==> src/rtl/instruction_decoder_pkg.sv <==
// rtl/instruction_decoder_pkg.sv - shared constants for the Simple RISC Machine instruction decoder
package instruction_decoder_pkg;

  localparam logic [2:0] OPC_MOV = 3'b110;
  localparam logic [2:0] OPC_ALU = 3'b101;

  localparam logic [1:0] ADD = 2'b00;
  localparam logic [1:0] CMP = 2'b01;
  localparam logic [1:0] AND = 2'b10;
  localparam logic [1:0] MVN = 2'b11;

  localparam logic [2:0] NSEL_RN = 3'b100;
  localparam logic [2:0] NSEL_RD = 3'b010;
  localparam logic [2:0] NSEL_RM = 3'b001;

  localparam int INSTR_W     = 16;
  localparam int OPCODE_MSB  = 15;
  localparam int OPCODE_LSB  = 13;
  localparam int OP_MSB      = 12;
  localparam int OP_LSB      = 11;
  localparam int RN_MSB      = 10;
  localparam int RN_LSB      = 8;
  localparam int RD_MSB      = 7;
  localparam int RD_LSB      = 5;
  localparam int SHIFT_MSB   = 4;
  localparam int SHIFT_LSB   = 3;
  localparam int RM_MSB      = 2;
  localparam int RM_LSB      = 0;
  localparam int IMM5_W      = 5;
  localparam int IMM8_W      = 8;

  // True for the encodings the machine actually executes.
  function automatic logic is_legal(input logic [2:0] opc, input logic [1:0] op);
    is_legal = ((opc == OPC_MOV) && ((op == 2'b10) || (op == 2'b00))) ||
               (opc == OPC_ALU);
  endfunction

endpackage

==> src/rtl/sign_extend.sv <==
// rtl/sign_extend.sv - replicates the MSB of an IN_W-bit field up to OUT_W bits
module sign_extend #(
  parameter int IN_W  = 5,
  parameter int OUT_W = 16
) (
  input  logic [IN_W-1:0]  in,
  output logic [OUT_W-1:0] out
);

  generate
    if (OUT_W > IN_W) begin : g_ext
      assign out = {{(OUT_W-IN_W){in[IN_W-1]}}, in};
    end else begin : g_pass
      assign out = in[OUT_W-1:0];
    end
  endgenerate

endmodule

==> src/rtl/instruction_decoder.sv <==
// rtl/instruction_decoder.sv - instruction register and field decoder; INSTR_DECODE_ILLEGAL_EN adds the illegal output
module instruction_decoder
  import instruction_decoder_pkg::*;
#(
  parameter int DATA_W = 16
) (
  input  logic              clk,
  input  logic              reset,
  input  logic              load,
  input  logic [15:0]       in,
  input  logic [2:0]        nsel,
  output logic [2:0]        opcode,
  output logic [1:0]        op,
  output logic [1:0]        ALUop,
  output logic [DATA_W-1:0] sximm5,
  output logic [DATA_W-1:0] sximm8,
  output logic [1:0]        shift,
  output logic [2:0]        readnum,
`ifdef INSTR_DECODE_ILLEGAL_EN
  output logic [2:0]        writenum,
  output logic              illegal
`else
  output logic [2:0]        writenum
`endif
);

  logic [INSTR_W-1:0] instr_q;
  logic [INSTR_W-1:0] instr_d;
  logic [2:0]         regnum;

  always_comb begin
    instr_d = instr_q;
    if (load) begin
      instr_d = in;
    end
  end

  always_ff @(posedge clk or posedge reset) begin
    if (reset) begin
      instr_q <= '0;
    end else begin
      instr_q <= instr_d;
    end
  end

  assign opcode = instr_q[OPCODE_MSB:OPCODE_LSB];
  assign op     = instr_q[OP_MSB:OP_LSB];
  assign ALUop  = instr_q[OP_MSB:OP_LSB];
  assign shift  = instr_q[SHIFT_MSB:SHIFT_LSB];

  sign_extend #(.IN_W(IMM5_W), .OUT_W(DATA_W)) u_sx5 (
    .in  (instr_q[IMM5_W-1:0]),
    .out (sximm5)
  );

  sign_extend #(.IN_W(IMM8_W), .OUT_W(DATA_W)) u_sx8 (
    .in  (instr_q[IMM8_W-1:0]),
    .out (sximm8)
  );

  // Non-one-hot selects fall back to R0 rather than OR-ing fields together.
  always_comb begin
    regnum = 3'b000;
    case (nsel)
      NSEL_RN: regnum = instr_q[RN_MSB:RN_LSB];
      NSEL_RD: regnum = instr_q[RD_MSB:RD_LSB];
      NSEL_RM: regnum = instr_q[RM_MSB:RM_LSB];
      default: regnum = 3'b000;
    endcase
  end

  assign readnum  = regnum;
  assign writenum = regnum;

`ifdef INSTR_DECODE_ILLEGAL_EN
  assign illegal = ~is_legal(opcode, op);
`endif

endmodule

==> config.mk <==
export PLATFORM = ihp-sg13g2
export DESIGN_NAME = instruction_decoder
export DESIGN_NICKNAME = d
export VERILOG_FILES = /design/src/rtl/instruction_decoder_pkg.sv /design/src/rtl/sign_extend.sv /design/src/rtl/instruction_decoder.sv
export SDC_FILE = /design/constraint.sdc
export NUM_CORES = 1
export LEC_CHECK = 0
export BUFFER_PORTS_ARGS = -buffer_cell sg13g2_buf_2
export CAP_MARGIN = 20
export CORE_AREA = 20 20 83 86
export CTS_BUF_LIST = sg13g2_buf_8
export DETAILED_ROUTE_END_ITERATION = 10
export DIE_AREA = 0 0 103 106
export GPL_TIMING_DRIVEN = 0
export PLACE_DENSITY = 0.79
export SLEW_MARGIN = 20
export SYNTH_ARGS = -nofsm -noshare
export SYNTH_HDL_FRONTEND = slang
export SYNTH_SLANG_ARGS = --single-unit
==> constraint.sdc <==
create_clock -name clk -period 0.8 [get_ports clk]
set_input_delay 0.12 -clock clk [delete_from_list [all_inputs] [get_ports clk]]
set_output_delay 0.12 -clock clk [all_outputs]
set_load 0.01 [all_outputs]
==> results of run 1 <==
[timing repair]
item	4_1_cts	5_1_grt
gates resized for setup	7	6
setup buffers	2	6
pin swaps	4	5
endpoints found under the setup margin	13	12
[final cells by class]
class	instances	share of cell area, %
sequential	16	31.49
buffer	45	15.96
clock buffer	5	4.673
timing repair buffer	81	30.34
multi-input combinational	28	17.33
inverter	1	0.2157
[layer usage]
layer | routed length [um] | track usage [%] | share of wire (%)
Metal2 | 2267 | 14.02 | 52
Metal3 | 2075 | 9.019 | 48
Metal4 | 21 | 0 | 0.48
Metal5 | 0 | 0 | 0
[worst max-delay path, stage by stage (launching register included)]
cell and delay [ps]:
dfrbpq_2 190, a22oi_1 80, o21ai_1 120, buf_1 90, buf_2 80
[synth_stat cells]
| cell type | n | area [um^2] |
|---|---|---|
| buf_1 | 44 | 319.3 |
| dfrbpq_1 | 16 | 783.8 |
| mux2_1 | 10 | 181.4 |
| mux2_2 | 6 | 119.8 |
| a22oi_1 | 3 | 32.55 |
| nand3b_1 | 3 | 38.10 |
| o21ai_1 | 3 | 27.22 |
| buf_16 | 2 | 90.72 |
| nor2b_2 | 2 | 25.40 |
| inv_1 | 1 | 5.443 |
| nor2b_1 | 1 | 9.072 |
[cell usage in the layout (no fill, tap or decap)]
cell type	Yosys	layout
buf_8	0	6
buf_1	44	54
buf_16	2	3
o21ai_1	3	3
a22oi_1	3	3
mux2_1	10	10
nand3b_1	3	3
dfrbpq_2	0	6
mux2_2	6	6
inv_1	1	1
dfrbpq_1	16	10
buf_2	0	68
nor2b_2	2	3
[cell families after synthesis]
logic type / Yosys count / share of synthesized area, %
DFF: 16 / 48.00
buffers and inverters: 47 / 25.45
and+or+nand+nor: 6 / 4.445
AOI/OAI and AO/OA: 6 / 3.660
muxes: 16 / 18.45
[power groups by stage]
stage | clock network, W | logic [W] | registers [W]
after detailed placement | 0 | 0.000503 | 0.00119
after CTS | 0.000670 | 0.000514 | 0.00119
after global placement | 0 | 0.000462 | 0.00120
after global routing | 0.000701 | 0.000577 | 0.00120
after floorplan | 0 | 0.000252 | 0.00119
final | 0.000663 | 0.000531 | 0.00119
[worst min-delay path by stage]
stage,startpoint,end,slack (ps)
floorplan,in[10],instr_q[10],250
global placement,in[3],instr_q[3],310
detailed placement,in[8],instr_q[8],310
CTS,in[8],instr_q[8],170
global route,in[8],instr_q[8],170
finish,in[8],instr_q[8],170
[per-stage QoR]
| step | TNS, ps | total power [W] |
|---|---|---|
| finish | -40.03 | 0.002388 |
| global route | -276.8 | 0.002479 |
| CTS | -64.18 | 0.002378 |
| detailed placement | -702.3 | 0.001697 |
| global placement | 0 | 0.001663 |
| floorplan | 0 | 0.001441 |
==> impl_metrics.ini, run 1 <==
[global_routing]
grt_max_degree = 9
grt_usage_pct = 5.577
overflow = 0
grt_pass1_vias = 834
antenna_found_initial = 0
grt_pass1_wl_mm = 6.278

[synth]
syn_nets = 113
netlist_instances = 91
yosysWarnings = 1
netlist_area_um2 = 1633
syn_area_per_cell_um2 = 17.94
synth_seq_cells = 16
synth_cell_type_count = 11
ys_seq_area_share_pct = 48.00

[power_and_ir_drop]
ir_drop_mv = 8.648
combPwrFrac_pct = 22.2
p_seq_share_pct = 50.0
p_switching_w = 0.0004561
powerDensity_nw_per_um2 = 946.1
pwr-share-clk_pct = 27.8
power.static_leakage_nw = 101.6
netSwitchingFraction_pct = 19.10
p_int_w = 0.001932

[clocking]
clock_sinks = 16
clk_latency_ps = 130
clock-root-buffer = buf_8
clockBufferDepth = 2
clkTransAtPathRegs_ps = 20
cts_tree = done
hold_buffers = 0
htree_levels = 2
cts_made_buffers = 5

[die]
die_h_um = 106
initial_core_util_pct = 43.27
core_region_area_um2 = 3774
die_area_um2 = 10920
die_x_um = 103
n_tap_cell = 0
rows = 16
io_pins = 69

[timing]
worstMarginPinSlew_ps = 230.9
worst_slack_ps = -19.90
slew_headroom_pct = 90.79
rsz0062_at_grt = yes
min_period_ps = 819.9
setup_viol = 3
finalHoldWorstSlack_ps = 174.0
maxSlewViolCount = 0
fmax_mhz = 1220
hold_violations = 0
fin_crit_sh_pct = 102.5
clock_skew_ps = 0
drv_fanout = 0

[detailed_routing]
via_per_inst = 4.545
drc = 0
wl_mm = 4.364
vias = 800
avgRoutedWirePerCell_um = 24.80
drtIter0Drc = 24
dr.pass1.iters = 4
ant_nets = 0

[final_layout]
finalInstanceArea_um2 = 2524
nFillCells = 187
utilization_pct = 66.88
drive_gt1_share_pct = 52.27
largest_register_ffs = 16
reg_top3 = instr_q (16)
final_cells = 176
seq_area_um2 = 794.7
largest-register = instr_q
area_growth_pct = 54.56
num_antenna_cells = 0
nets = 200
multi_input_area_um2 = 437.3

[min_path]
min_path_type = in -> reg
worstHoldPathCells = 2

[outcome]
status = finished, violations left
violations = setup timing

[placed_design]
place_area_um2 = 2292
io_buffer_count = 67
globalplace.congestion = 0.6032
post-place-ws_ps = -78.31
dp_hpwl_mm = 3.715
dpl.cell_count = 165

[job]
maxCapViolCount = 0

[critical_path]
crit_start = instr_q[7]
critPathLaunchType = flip-flop
worstSetupEndpointType = output pin
cp_max_fo = 4
cp_data_arrival_time_ps = 700
worstReg2RegEnd = instr_q[5]
path_class = reg -> out
r2r_slack_ps = 240
reg2reg_from = instr_q[5]
critPathRequiredTime_ps = 680
r2r_cells = 3
crit_path_end = writenum[2]
Note: power is estimated with default switching activity, not from simulation.
==> run 2: changes to the inputs <==
- CTS_BUF_LIST: sg13g2_buf_8 -> unset
- SKIP_CTS_REPAIR_TIMING: unset -> 1
==> impl_metrics.ini, run 2 (synthesis gave the netlist of run 1 again) <==
[timing]
fmax_mhz = 1143
worst_slack_ps = -75.16
fin_crit_sh_pct = 109.4
hold_violations = 0
maxSlewViolCount = 0
slew_headroom_pct = 90.77
worstMarginPinSlew_ps = 231.4
min_period_ps = 875.2
clock_skew_ps = 0
rsz0062_at_grt = yes
drv_fanout = 0
setup_viol = 5

[critical_path]
critPathRequiredTime_ps = 680
r2r_cells = 2
r2r_slack_ps = 290
path_class = reg -> out
critPathLaunchType = flip-flop
worstReg2RegEnd = instr_q[4]
cp_max_fo = 2
worstSetupEndpointType = output pin
reg2reg_from = instr_q[4]
cp_data_arrival_time_ps = 760

[min_path]
min_path_type = in -> reg
hold_path_end = instr_q[8]
hp-start = in[8]
worstHoldPathCells = 2

[clocking]
clk_latency_ps = 170
clock_sinks = 16
clock-root-buffer = buf_2
htree_levels = 2
clockBufferDepth = 2
cts_made_buffers = 5
cts_tree = done
clkTransAtPathRegs_ps = 50

[detailed_routing]
vias = 775
drc = 0
ant_nets = 0
drtIter0Drc = 34
dr.pass1.iters = 4
avgRoutedWirePerCell_um = 24.74
wl_mm = 4.330
via_per_inst = 4.429

[die]
die_area_um2 = 10920
initial_core_util_pct = 43.27
die_x_um = 103
io_pins = 69
core_region_area_um2 = 3774
die_h_um = 106
n_tap_cell = 0
rows = 16

[final_layout]
area_growth_pct = 48.56
layout_commonest_cell = buf_2
reg_top3 = instr_q (16)
nets = 199
largest-register = instr_q
largest_register_ffs = 16
final_cell_mix = buf_2, buf_1, mux2_1, dfrbpq_1, dfrbpq_2
drive_gt1_share_pct = 52.57
num_antenna_cells = 0
final_cells = 175
utilization_pct = 64.28

[job]
maxCapViolCount = 0

[placed_design]
dp_hpwl_mm = 3.715
post-place-ws_ps = -78.31
globalplace.congestion = 0.6032
dpl.cell_count = 165
io_buffer_count = 67

[power_and_ir_drop]
power.static_leakage_nw = 103.9
ir_drop_mv = 5.266
totalPowerFinal_w = 0.002012
powerDensity_nw_per_um2 = 829.2

[global_routing]
grt_usage_pct = 5.394
grt_max_degree = 9
grt_pass1_vias = 827
antenna_found_initial = 0
overflow = 0
grt_pass1_wl_mm = 6.170

[outcome]
violations = setup timing
status = finished, violations left
run 2: cell types whose count changed in the layout (fill, tap and decap cells not counted), sizes merged:
cell	previous run	this run
buf	131	130
run 2: metrics by stage:
stage	area [um^2]	hold WS (ps)	TNS (ps)
floorplan	1633	249.1	0
global placement	2241	308.0	0
detailed placement	2292	310.4	-702.3
CTS	2337	131.4	-1243
global route	2426	123.8	-677.6
finish	2426	135.5	-251.4
run 2: cell type report:
cell class	instances	area [um^2]
Multi-Input combinational cell	28	433.6
Inverter	1	5.443
Timing Repair Buffer	79	734.8
Sequential cell	16	796.5
Fill cell	197	1348
Buffer	46	410.1
Clock buffer	5	45.36
run 2: report_power, final:
group | total [W] | switching [W] | internal, W
combinational | 0.000530 | 0.000218 | 0.000312
sequential | 0.00119 | 0.0000359 | 0.00116
clock | 0.000287 | 0.000164 | 0.000123
total | 0.00201 | 0.000417 | 0.00159
run 2: critical path, stage by stage, from the launching register on:
cell	delay, ps
dfrbpq_2	200
a22oi_1	70
o21ai_1	130
buf_1	100
buf_2	80
run 2: how the worst max path moves through the flow:
stage                     from          end  slack [ps]  cells after the start
floorplan           instr_q[7]  writenum[2]          80                      3
global placement       nsel[0]  writenum[2]           8                      6
detailed placement       reset   instr_q[1]         -80                      4
CTS                 instr_q[7]  writenum[2]        -150                      5
global route        instr_q[5]  writenum[0]        -150                      4
finish              instr_q[5]  writenum[0]         -80                      4
run 2: metal layers:
layer   global-route usage [%]  vias up  routed length [um]
Metal2                   13.61      322                2279
Metal1                       -      442                   -
Metal5                       0        -                   0
Metal4                       0        0                  38
Metal3                   8.690       11                2012
==> run 3: changes to the inputs <==
- GPL_ROUTABILITY_DRIVEN: unset -> 0
- clock period: 0.8 -> 1.02 ns (I/O delays scaled with it)
==> impl_metrics.ini, run 3 (synthesis gave the netlist of run 1 again) <==
[final_layout]
largest_register_ffs = 16
reg_top3 = instr_q (16)
layout_commonest_cell = buf_2
drive_gt1_share_pct = 48.82
area_growth_pct = 43.22
largest-register = instr_q
num_antenna_cells = 0
nFillCells = 205
final_cell_mix = buf_2, buf_1, dfrbpq_1, mux2_1, mux2_2
nets = 194

[power_and_ir_drop]
totalPowerFinal_w = 0.001540
power.static_leakage_nw = 106.7
powerDensity_nw_per_um2 = 658.3
ir_drop_mv = 2.775

[global_routing]
antenna_found_initial = 0
global_route.usage.metal2_pct = 13.61
busiest_layer = Metal2
use_metal3_pct = 8.690
grt_use_metal4_pct = 0
grt_pass1_vias = 827
grt_pass1_wl_mm = 6.170
grt_max_degree = 9
grt_usage_pct = 5.394
overflow = 0

[timing]
maxSlewViolCount = 0
setup_viol = 0
worstMarginPinSlew_ps = 228.4
clock_skew_ps = 0
fmax_mhz = 1084
fin_tns_setup_ps = 0
drv_fanout = 0
hold_violations = 0
min_period_ps = 922.8
fin_crit_sh_pct = 90.47
rsz0062_at_grt = no
slew_headroom_pct = 90.89

[detailed_routing]
drtIter0Drc = 33
avgRoutedWirePerCell_um = 24.60
ant_nets = 0
drc = 0
wl_mm = 4.182
vias = 760
dr.pass1.iters = 4
via_per_inst = 4.471

[die]
initial_core_util_pct = 43.27
io_pins = 69
die_h_um = 106
die_area_um2 = 10920
core_region_area_um2 = 3774
die_x_um = 103
rows = 16
n_tap_cell = 0

[outcome]
status = complete, no violations

[clocking]
cts_tree = done
clk_latency_ps = 170
htree_levels = 2
clockBufferDepth = 2
clock-root-buffer = buf_2
clock_sinks = 16
cts_made_buffers = 5
clkTransAtPathRegs_ps = 50

[min_path]
min_path_type = in -> reg

[critical_path]
path_class = reg -> out
worstSetupEndpointType = output pin
cp_data_arrival_time_ps = 770
cp_max_fo = 4
critPathRequiredTime_ps = 870
critPathLaunchType = flip-flop

[placed_design]
dp_hpwl_mm = 3.715
io_buffer_count = 67

[job]
maxCapViolCount = 0
## run 3: cell types whose count changed in the layout (fill, tap and decap cells not counted)
| cell | change |
|---|---|
| buf_8 | -2 |
| dfrbpq_2 | -6 |
| dfrbpq_1 | +6 |
| buf_4 | -1 |
| buf_1 | -2 |
## run 3: final cells by class
class	instances	area (um^2)	area share [%]
Sequential cell	16	785.6	33.59
Timing Repair Buffer	74	658.6	28.16
Clock buffer	5	45.36	1.939
Multi-Input combinational cell	28	433.6	18.54
Inverter	1	5.443	0.2327
Buffer	46	410.1	17.53
## run 3: critical path: stages, from the launching register on
cell	delay (ps)
dfrbpq_1	210
a22oi_1	80
o21ai_1	130
buf_1	100
buf_2	80
## run 3: final timing paths
check | end | start | cells after the start | slack (ps)
hold / removal | instr_q[7] | in[7] | 2 | 170
max in group asynchronous | instr_q[1] | reset | 4 | 300
setup reg to reg | instr_q[4] | instr_q[4] | 2 | 470
min in group asynchronous | instr_q[6] | reset | 2 | 200
setup / recovery | writenum[0] | instr_q[0] | 4 | 100
hold reg to reg | instr_q[10] | instr_q[10] | 1 | 330
## run 3: metrics by stage
stage	worst slack (ps)	hold WS (ps)	utilization, %	instances	cell area, um^2
6_report	97.23	168.0	61.97	170	2339
3_3_place_gp	162.0	312.0	59.38	158	2241
3_5_place_dp	108.7	319.9	60.72	165	2292
5_1_grt	10.38	157.2	61.97	170	2339
2_1_floorplan	264.2	282.1	-	91	1633
4_1_cts	33.05	164.4	61.92	170	2337
## run 3: power by group
group	internal [W]	total, W	switching, W
Clock	0.0000968	0.000223	0.000126
Combinational	0.000224	0.000388	0.000164
Sequential	0.000901	0.000929	0.0000272
## run 3: layer usage
layer / wire length (um) / share of wire [%]
Metal3: 2027 / 48
Metal2: 2093 / 50
Metal5: 0 / 0
Metal4: 61 / 1.5
